`src/rtl/counter_seq_ctrl.sv`:
```
// counter_seq_ctrl
// Sequencing controller wrapped around a WIDTH-bit up counter (position inside
// an epoch) and a WIDTH-bit down counter (epochs remaining). The host loads a
// terminal value and a run mode, arms the block and then starts it. The block
// walks the up counter from 0 to the terminal value once per epoch. It
// decrements the down counter at each terminal match. It also handles pause,
// abort and a one-cycle completion pulse.
//
// Ports:
//   clk         clock, all logic on the rising edge
//   rst         synchronous active-high reset
//   cfg_valid   configuration offer (only taken in IDLE)
//   cfg_ready   configuration accept, high only in IDLE
//   cfg_limit   terminal value for up_count
//   cfg_reload  0 = single epoch, 1 = repeat epochs until down_count hits 0
//   start       begin run (only honoured in ARMED)
//   pause       level, freezes the counters while high
//   abort       cancel the run and return to IDLE
//   up_count    registered up counter
//   down_count  registered epoch counter
//   busy        high in RUN and HOLD
//   paused      high in HOLD
//   done        one-cycle completion pulse
//   run_cycles  (only with COUNTER_SEQ_CTRL_CYCLES_EN) saturating count of
//               RUN cycles since the last start
//
// Optional feature macro: COUNTER_SEQ_CTRL_CYCLES_EN

module counter_seq_ctrl #(
  parameter int WIDTH = 4
) (
  input  logic               clk,
  input  logic               rst,
  input  logic               cfg_valid,
  output logic               cfg_ready,
  input  logic [WIDTH-1:0]   cfg_limit,
  input  logic               cfg_reload,
  input  logic               start,
  input  logic               pause,
  input  logic               abort,
  output logic [WIDTH-1:0]   up_count,
  output logic [WIDTH-1:0]   down_count,
  output logic               busy,
  output logic               paused,
  output logic               done
`ifdef COUNTER_SEQ_CTRL_CYCLES_EN
  ,
  output logic [2*WIDTH-1:0] run_cycles
`endif
);

  localparam logic [WIDTH-1:0] CNT_ZERO = {WIDTH{1'b0}};
  localparam logic [WIDTH-1:0] CNT_ONES = {WIDTH{1'b1}};
  localparam logic [WIDTH-1:0] CNT_ONE  = {{(WIDTH-1){1'b0}}, 1'b1};

  typedef enum logic [2:0] {
    IDLE  = 3'd0,
    ARMED = 3'd1,
    RUN   = 3'd2,
    HOLD  = 3'd3,
    DONE  = 3'd4
  } state_t;

  state_t           state_r;
  state_t           state_s;
  logic [WIDTH-1:0] lim_r;
  logic [WIDTH-1:0] lim_s;
  logic             reload_r;
  logic             reload_s;
  logic [WIDTH-1:0] up_s;
  logic [WIDTH-1:0] down_s;
  logic             clr_cycles_s;

  // Next-state and counter update; RUN conditions are evaluated in priority order
  always_comb begin
    state_s      = state_r;
    lim_s        = lim_r;
    reload_s     = reload_r;
    up_s         = up_count;
    down_s       = down_count;
    clr_cycles_s = 1'b0;
    case (state_r)
      IDLE: begin
        if (cfg_valid) begin
          lim_s    = cfg_limit;
          reload_s = cfg_reload;
          state_s  = ARMED;
        end else begin
          state_s = IDLE;
        end
      end
      ARMED: begin
        if (abort) begin
          state_s = IDLE;
        end else if (start) begin
          state_s      = RUN;
          up_s         = CNT_ZERO;
          down_s       = CNT_ONES;
          clr_cycles_s = 1'b1;
        end else begin
          state_s = ARMED;
        end
      end
      RUN: begin
        if (abort) begin
          state_s = IDLE;
          up_s    = CNT_ZERO;
          down_s  = CNT_ONES;
        end else if (pause) begin
          state_s = HOLD;
        end else if (up_count == lim_r) begin
          up_s   = CNT_ZERO;
          down_s = down_count - CNT_ONE;
          // Reload runs stop once the epoch counter reaches 0, so it never wraps
          if (!reload_r || (down_s == CNT_ZERO)) begin
            state_s = DONE;
          end else begin
            state_s = RUN;
          end
        end else begin
          up_s = up_count + CNT_ONE;
        end
      end
      HOLD: begin
        if (abort) begin
          state_s = IDLE;
          up_s    = CNT_ZERO;
          down_s  = CNT_ONES;
        end else if (!pause) begin
          state_s = RUN;
        end else begin
          state_s = HOLD;
        end
      end
      DONE: begin
        state_s = IDLE;
      end
      default: begin
        state_s = IDLE;
        up_s    = CNT_ZERO;
        down_s  = CNT_ONES;
      end
    endcase
  end

  // State, configuration, counter and status registers. The status flags are
  // decoded from the next state, so each one always matches the state register.
  always_ff @(posedge clk) begin
    if (rst) begin
      state_r    <= IDLE;
      lim_r      <= CNT_ONES;
      reload_r   <= 1'b0;
      up_count   <= CNT_ZERO;
      down_count <= CNT_ONES;
      cfg_ready  <= 1'b1;
      busy       <= 1'b0;
      paused     <= 1'b0;
      done       <= 1'b0;
`ifdef COUNTER_SEQ_CTRL_CYCLES_EN
      run_cycles <= {(2*WIDTH){1'b0}};
`endif
    end else begin
      state_r    <= state_s;
      lim_r      <= lim_s;
      reload_r   <= reload_s;
      up_count   <= up_s;
      down_count <= down_s;
      cfg_ready  <= (state_s == IDLE);
      busy       <= (state_s == RUN) || (state_s == HOLD);
      paused     <= (state_s == HOLD);
      done       <= (state_s == DONE);
`ifdef COUNTER_SEQ_CTRL_CYCLES_EN
      // Every RUN cycle is counted, including one that leaves on abort or pause
      if (clr_cycles_s) begin
        run_cycles <= {(2*WIDTH){1'b0}};
      end else if ((state_r == RUN) && (run_cycles != {(2*WIDTH){1'b1}})) begin
        run_cycles <= run_cycles + {{(2*WIDTH-1){1'b0}}, 1'b1};
      end else begin
        run_cycles <= run_cycles;
      end
`endif
    end
  end

endmodule

```
`config.mk`:
```
export PLATFORM = asap7
export DESIGN_NAME = counter_seq_ctrl
export DESIGN_NICKNAME = d
export VERILOG_FILES = /design/src/rtl/counter_seq_ctrl.sv
export SDC_FILE = /design/constraint.sdc
export NUM_CORES = 1
export LEC_CHECK = 0
export BUFFER_PORTS_ARGS = -buffer_cell BUFx2_ASAP7_75t_R
export CAP_MARGIN = 20
export CORE_ASPECT_RATIO = 0.6
export CORE_MARGIN = 2
export CORE_UTILIZATION = 45
export CORNER = TC
export CTS_BUF_LIST = BUFx2_ASAP7_75t_R
export CTS_CLUSTER_SIZE = 40
export DETAILED_ROUTE_END_ITERATION = 10
export GPL_TIMING_DRIVEN = 0
export PLACE_DENSITY = 0.69
export SLEW_MARGIN = 20
export SYNTH_ARGS = -nofsm -noshare
export SYNTH_HDL_FRONTEND = slang
export SYNTH_SLANG_ARGS = --single-unit
export TNS_END_PERCENT = 1
```
`constraint.sdc`:
```
# times in ps, capacitances in fF
create_clock -name clk -period 300 [get_ports clk]
set_input_delay 15 -clock clk [delete_from_list [all_inputs] [get_ports clk]]
set_output_delay 15 -clock clk [all_outputs]
set_load 1 [all_outputs]
```
==> metrics, run 1 <==
share of cells above drive strength 1 34.75%; fmax 3.737 GHz; CTS max path bufs 2; peak supply drop 0.001792 V; Clock power frac roughly a quarter; worst setup margin 32.42 ps; unrepaired setup endpoints after global routing no; drt drc 0; PwrDens between 7000 and 8000 mW/mm^2; R2R Path Start state_r[0]$_SDFF_PP0_; Final nets ~150; synthesized flop and latch total 18; clock-pin slew on the worst setup and hold paths between 30 and 40 ps; sequential power share 58.4%; Startpoint Class flop; hold crit path type input port to flop; Post-Route Setup TNS 0 ps; Post-Syn Instances 112; largest net degree at the start of global routing 11; routability-driven placement congestion ratio 0.5124; Final Cycle Share 89.19%; CTS root buf BUFx2; first-pass GRT wire length 460 um; sw frac around a quarter; remaining antenna violation count after routing 0; min-delay src cfg_limit[2]; CP Data Arrival Time around 300 ps; CP startpoint state_r[0]$_SDFF_PP0_; Yosys cell types 26; num rows 15; minimum clock period between 200 and 300 ps; Sw Pwr about 34 uW; CTS Buf Count 3; total gr overflow 0; Post-Syn Area per Cell 0.1230 um^2; core area 28.65 um^2; CTS tree done; DIE AREA about 90 um^2; Cell Int Power around 95 uW; clk sink count 18; drt via density approximately 6.3; clock latency on the worst-skew pair 46 ps; fin. max-slew vios 0; # diodes 0; Power, Total 129.7 uW; H-tree lvl count 1; Hold Path Depth 3; R2R Setup Slk 32 ps; syn nets 123; Mapped Area 13.78 um^2; Area growth syn-to-layout 21.59%; sequential fraction of the synthesis area 38.10%; Crit Path Class flop to flop; routed len/inst 1.643 um; vias in the first global route 943; Hold Crit Endpoint lim_r[2]$_SDFFE_PP1P_; status complete, no violations; Worst Skew ~3.8 ps; Place WS 36.18 ps; power share of the combinational group 15.4%; hpwl dp 225.9 um; Final Hold Vio Count 0; placed cell area 16.26 um^2; GRT Total Usage under 10%; worst-margin pin slew 61.36 ps; Via Count 1069; first-pass detailed-route iteration total 3; post-CTS sizing 0; R2R cell count 5; Post-CTS Setup Bufs 0; io pins 23; DR iter-0 viols between 40 and 50; WL final ~280 um; max-cap violations 0; Slew HR 80.83%; leakage 0.01496 uW; fin area 16.75 um^2; WP data required 337 ps; yosys warns 1; Initial Utilization 48.09%; die width around 11 um; Reg-to-Reg End up_count[3]$_SDFFE_PP0P_; Setup Viol. Count Final 0; crit end category flop; die height 8.286 um; Critical Path Fanout Max 7; IO Port Bufs 22
==> power groups by stage <==
| stage | Clock [uW] | Sequential (uW) | Combinational (uW) |
|---|---|---|---|
| after global placement | 0 | 78.7 | 19.1 |
| final | 34.1 | 75.7 | 19.9 |
| after floorplan | 0 | 78.4 | 14.3 |
| after global routing | 37.1 | 75.8 | 21.0 |
| after CTS | 34.6 | 75.7 | 20.0 |
| after detailed placement | 0 | 78.7 | 19.3 |
==> cell usage after synthesis <==
library cell | number | area [um^2]
AOI21x1 | 2 | 0.2333
OR3x1 | 5 | 0.4374
OR2x2 | 4 | 0.3499
OA211x2 | 4 | 0.4666
NOR3x1 | 1 | 0.1604
OR4x1 | 2 | 0.2041
NOR2x1 | 6 | 0.5249
OAI22x1 | 1 | 0.1458
OA22x2 | 1 | 0.1458
BUFx3 | 2 | 0.1750
AO22x2 | 1 | 0.1458
AND2x2 | 3 | 0.2624
AO22x1 | 1 | 0.1312
OR5x1 | 1 | 0.1166
AO32x1 | 1 | 0.1166
XNOR2x2 | 1 | 0.1604
XOR2x2 | 4 | 0.6415
INVx1 | 18 | 0.7873
NAND2x1 | 14 | 1.225
AOI211x1 | 1 | 0.1750
AND3x1 | 6 | 0.5249
OAI21x1 | 1 | 0.1166
AO21x1 | 11 | 0.9623
DFFHQNx1 | 18 | 5.249
AND4x1 | 2 | 0.2041
AND5x1 | 1 | 0.1166
==> worst max-delay path by stage <==
stage	to	slack, ps	cells after the start
6_report	up_count[3]$_SDFFE_PP0P_	32	5
5_1_grt	up_count[3]$_SDFFE_PP0P_	27	5
4_1_cts	up_count[3]$_SDFFE_PP0P_	37	5
3_5_place_dp	up_count[2]$_SDFFE_PP0P_	36	5
3_3_place_gp	up_count[2]$_SDFFE_PP0P_	37	5
2_1_floorplan	up_count[2]$_SDFFE_PP0P_	54	5
==> per-stage QoR <==
step	cells	utilization (%)	hold slack [ps]
2_1_floorplan	112	-	20.73
3_3_place_gp	164	56.74	48.95
3_5_place_dp	164	56.74	49.37
4_1_cts	171	58.47	5.734
5_1_grt	171	58.47	4.117
6_report	171	58.47	6.732
==> placed cells by master, fill, tap and decap left out, drive strengths merged, types with 2 or more instances in the layout <==
cell type   n
BUF        30
INV        19
DFFHQN     18
NAND2      14
AO21       11
NOR2        6
AND3        6
OR3         5
OA211       4
XOR2        4
OR2         4
AND2        3
OR4         2
AND4        2
AOI21       2
AO22        2
==> critical path, stage by stage, from the launching register on <==
cell	delay, ps
DFFHQNx1	80
NOR2x1	26
AO32x1	42
AOI21x1	35
AO22x2	44
AND3x1	29
==> timing repair <==
action                                 4_1_cts  5_1_grt
endpoints found under the hold margin        9        0
hold buffers                                 3        0
setup endpoints to repair                    0        0
==> registers in the layout, indices dropped and copies added (netlist names) <==
| register | flops |
|---|---|
| cfg_ready | 1 |
| done | 1 |
| down_count | 4 |
| lim_r | 4 |
| paused | 1 |
| reload_r | 1 |
| state_r | 2 |
| up_count | 4 |
==> layer usage <==
| metal | wire length [um] | vias up | global-route usage [%] |
|---|---|---|---|
| M4 | 25 | 21 | 1.694 |
| M7 | 0 | - | 0 |
| M3 | 111 | 63 | 6.031 |
| M2 | 127 | 551 | 9.639 |
| M1 | - | 434 | - |
| M6 | 0 | 0 | 0 |
| M5 | 16 | 0 | 2.109 |
==> layout make-up <==
cell class                 count  area [um^2]
tap                           30       0.8748
fill                         164        11.90
multi-input combinational     74        7.567
sequential                    18        5.249
inverter                      18       0.7873
clock buffer                   3       0.2187
clock inverter                 1      0.05832
timing repair buffer          25        1.823
buffer                         2       0.1750
==> cell families after synthesis <==
| group | Yosys count | synth area share, % |
|---|---|---|
| simple gates | 45 | 29.95 |
| xor+xnor | 5 | 5.820 |
| buf+inv | 20 | 6.984 |
| flops | 18 | 38.10 |
| compound gates | 24 | 19.15 |
Note: power is estimated with default switching activity, not from simulation.
==> run 2, diff against run 1 <==
--- a/config.mk
+++ b/config.mk
@@ -11,7 +11,7 @@
 export CORE_MARGIN = 2
 export CORE_UTILIZATION = 45
 export CORNER = TC
-export CTS_BUF_LIST = BUFx2_ASAP7_75t_R
+export CTS_BUF_LIST = BUFx4_ASAP7_75t_R
 export CTS_CLUSTER_SIZE = 40
 export DETAILED_ROUTE_END_ITERATION = 10
 export GPL_TIMING_DRIVEN = 0
==> run 2 against run 1 <==
Clock-buffer cell count is the same. Register-to-register slack gained 2 ps. First-iteration DRC count shrank 20%. Clock power grew 23%. Global-route usage is the same. Utilization grew 0.31 points. Wire length shrank 0.71%. Critical endpoint unchanged. Critical path depth is the same. Via count shrank 0.65%. Sequential power is essentially flat. Largest cell class unchanged. Final cell count is the same. Combinational power is essentially flat.
==> metrics, run 2 (synthesis gave the netlist of run 1 again) <==
status complete, no violations; crit end category flop; hpwl dp 225.9 um (unchanged); Crit Path Class flop to flop; number of instances in the placed design 164 (unchanged); Slew HR 80.83% (about the same); CP max-delay cell DFFHQNx1; routability-driven placement congestion ratio 0.5124 (unchanged); CTS Buf Count 3 (unchanged); DIE AREA 92.33 um^2 (unchanged); fmax 3.771 GHz (+0.91%); drt drc 0 (unchanged); first-pass GRT wire length 460 um (unchanged); Top Registers down_count (4), lim_r (4), up_count (4); fin area 16.84 um^2 (+0.52%); WP data required 342 ps (+5 ps); peak supply drop 0.001982 V (+11%); Post-CTS Setup Bufs 0 (unchanged); DR iter-0 viols 36 (-20%); Setup Viol. Count Final 0 (unchanged); PwrDens 8173 mW/mm^2 (+5.6%); leakage 0.01511 uW (+1.0%); hold_ws 4.496 ps (-2.236 ps); io pins 23 (unchanged); remaining antenna violation count after routing 0 (unchanged); WL final 279 um (-0.71%); clock-pin slew on the worst setup and hold paths 21 ps (-11 ps); count of hold-fix buffers inserted at cts 3 (unchanged); Final Hold Vio Count 0 (unchanged); IO Port Bufs 22 (unchanged); Storage cell area 5.249 um^2 (unchanged); core area 28.65 um^2 (unchanged); Area growth syn-to-layout 22.22%; Critical Path Fanout Max 7 (unchanged); Post-Route Setup TNS 0 ps (unchanged); crit-path cells NOR2x1, AO32x1, AOI21x1, AO22x2, AND3x1; num rows 15 (unchanged); die height 8.286 um (unchanged); multi-input logic area 7.567 um^2 (unchanged); H-tree lvl count 1 (unchanged); Power, Total 137.6 uW (+6.1%); fin. max-slew vios 0 (unchanged); CP max stage delay 77 ps (-3 ps); Worst Skew 2.669 ps (-1.180 ps); Startpoint Class flop; routed len/inst 1.632 um (-0.71%); Final nets 153 (unchanged); Initial Utilization 48.09% (unchanged); total gr overflow 0 (unchanged); clk sink count 18 (unchanged); GRT Total Usage 3.950% (unchanged); CP Data Arrival Time 307 ps (+2 ps); worst-margin pin slew 61.34 ps (-0.02271 ps); hold crit path type input port to flop; drt via density 6.211 (-0.65%); minimum clock period 265.2 ps (-2.404 ps); Finished Layout Cells 171 (unchanged); fill cell count 166 (+1.2%); max-cap violations 0 (unchanged); die width 11.14 um (unchanged); first-pass detailed-route iteration total 3 (unchanged); CTS tree done; commonest cells after routing, fill and taps aside BUFx2 (25), INVx1 (18), DFFHQNx1 (18); Final Cycle Share 88.39% (-0.80 points); share of cells above drive strength 1 34.75% (unchanged); # diodes 0 (unchanged); Via Count 1062 (-0.65%); placed cell area 16.26 um^2 (unchanged); vias in the first global route 943 (unchanged); commonest non-fill, non-tap cell in the layout BUFx2; CTS root buf BUFx4; largest net degree at the start of global routing 11 (unchanged); unrepaired setup endpoints after global routing no; clock latency on the worst-skew pair 52 ps (+5 ps); post-CTS sizing 0 (unchanged); CTS max path bufs 2 (unchanged)
==> run 2: changes by cell type in the layout (fill, tap and decap cells not counted) <==
cell	change
BUFx4	+3
BUFx2	-3
==> run 2: layout make-up <==
cell class                 count  share of cell area [%]
buffer                         2                   1.039
clock buffer                   3                   1.818
clock inverter                 1                  0.3463
inverter                      18                   4.675
multi-input combinational     74                   44.94
sequential                    18                   31.17
tap                           30                   5.195
timing repair buffer          25                   10.82
==> run 2: per-layer routing <==
metal,track usage [%],up-vias,wire [um]
M2,9.602,544,126
M3,6.065,63,110
M7,0,-,0
M4,1.694,21,25
M1,-,434,-
M6,0,0,0
M5,2.109,0,16
==> run 2: critical path: cells and delay by family, from the launching register on <==
kind	cells	cell delay [ps]
AOI/OAI and AO/OA	3	121
DFF	1	77
and+or+nand+nor	2	55
==> run 2: final timing paths <==
kind                         startpoint                         end  slack (ps)  depth (start not counted)
max reg2reg       state_r[0]$_SDFF_PP0_    up_count[3]$_SDFFE_PP0P_          35                          5
min                        cfg_limit[2]       lim_r[2]$_SDFFE_PP1P_           4                          3
min reg2reg  down_count[2]$_SDFFE_PP1P_  down_count[2]$_SDFFE_PP1P_          61                          1
max               state_r[0]$_SDFF_PP0_    up_count[3]$_SDFFE_PP0P_          35                          5
==> run 2: power breakdown <==
| part | internal, uW | switching [uW] | leakage (uW) |
|---|---|---|---|
| Sequential | 73.6 | 2.25 | 0.00393 |
| Clock | 19.0 | 22.8 | 0.000409 |
| Combinational | 10.6 | 9.37 | 0.0108 |
| Total | 103 | 34.4 | 0.0151 |
==> run 2: per-stage QoR <==
step / worst slack (ps) / util [%]
4_1_cts: 39.09 / 58.78
6_report: 34.82 / 58.78
3_5_place_dp: 36.18 / 56.74
3_3_place_gp: 36.82 / 56.74
5_1_grt: 28.63 / 58.78
2_1_floorplan: 53.86 / -
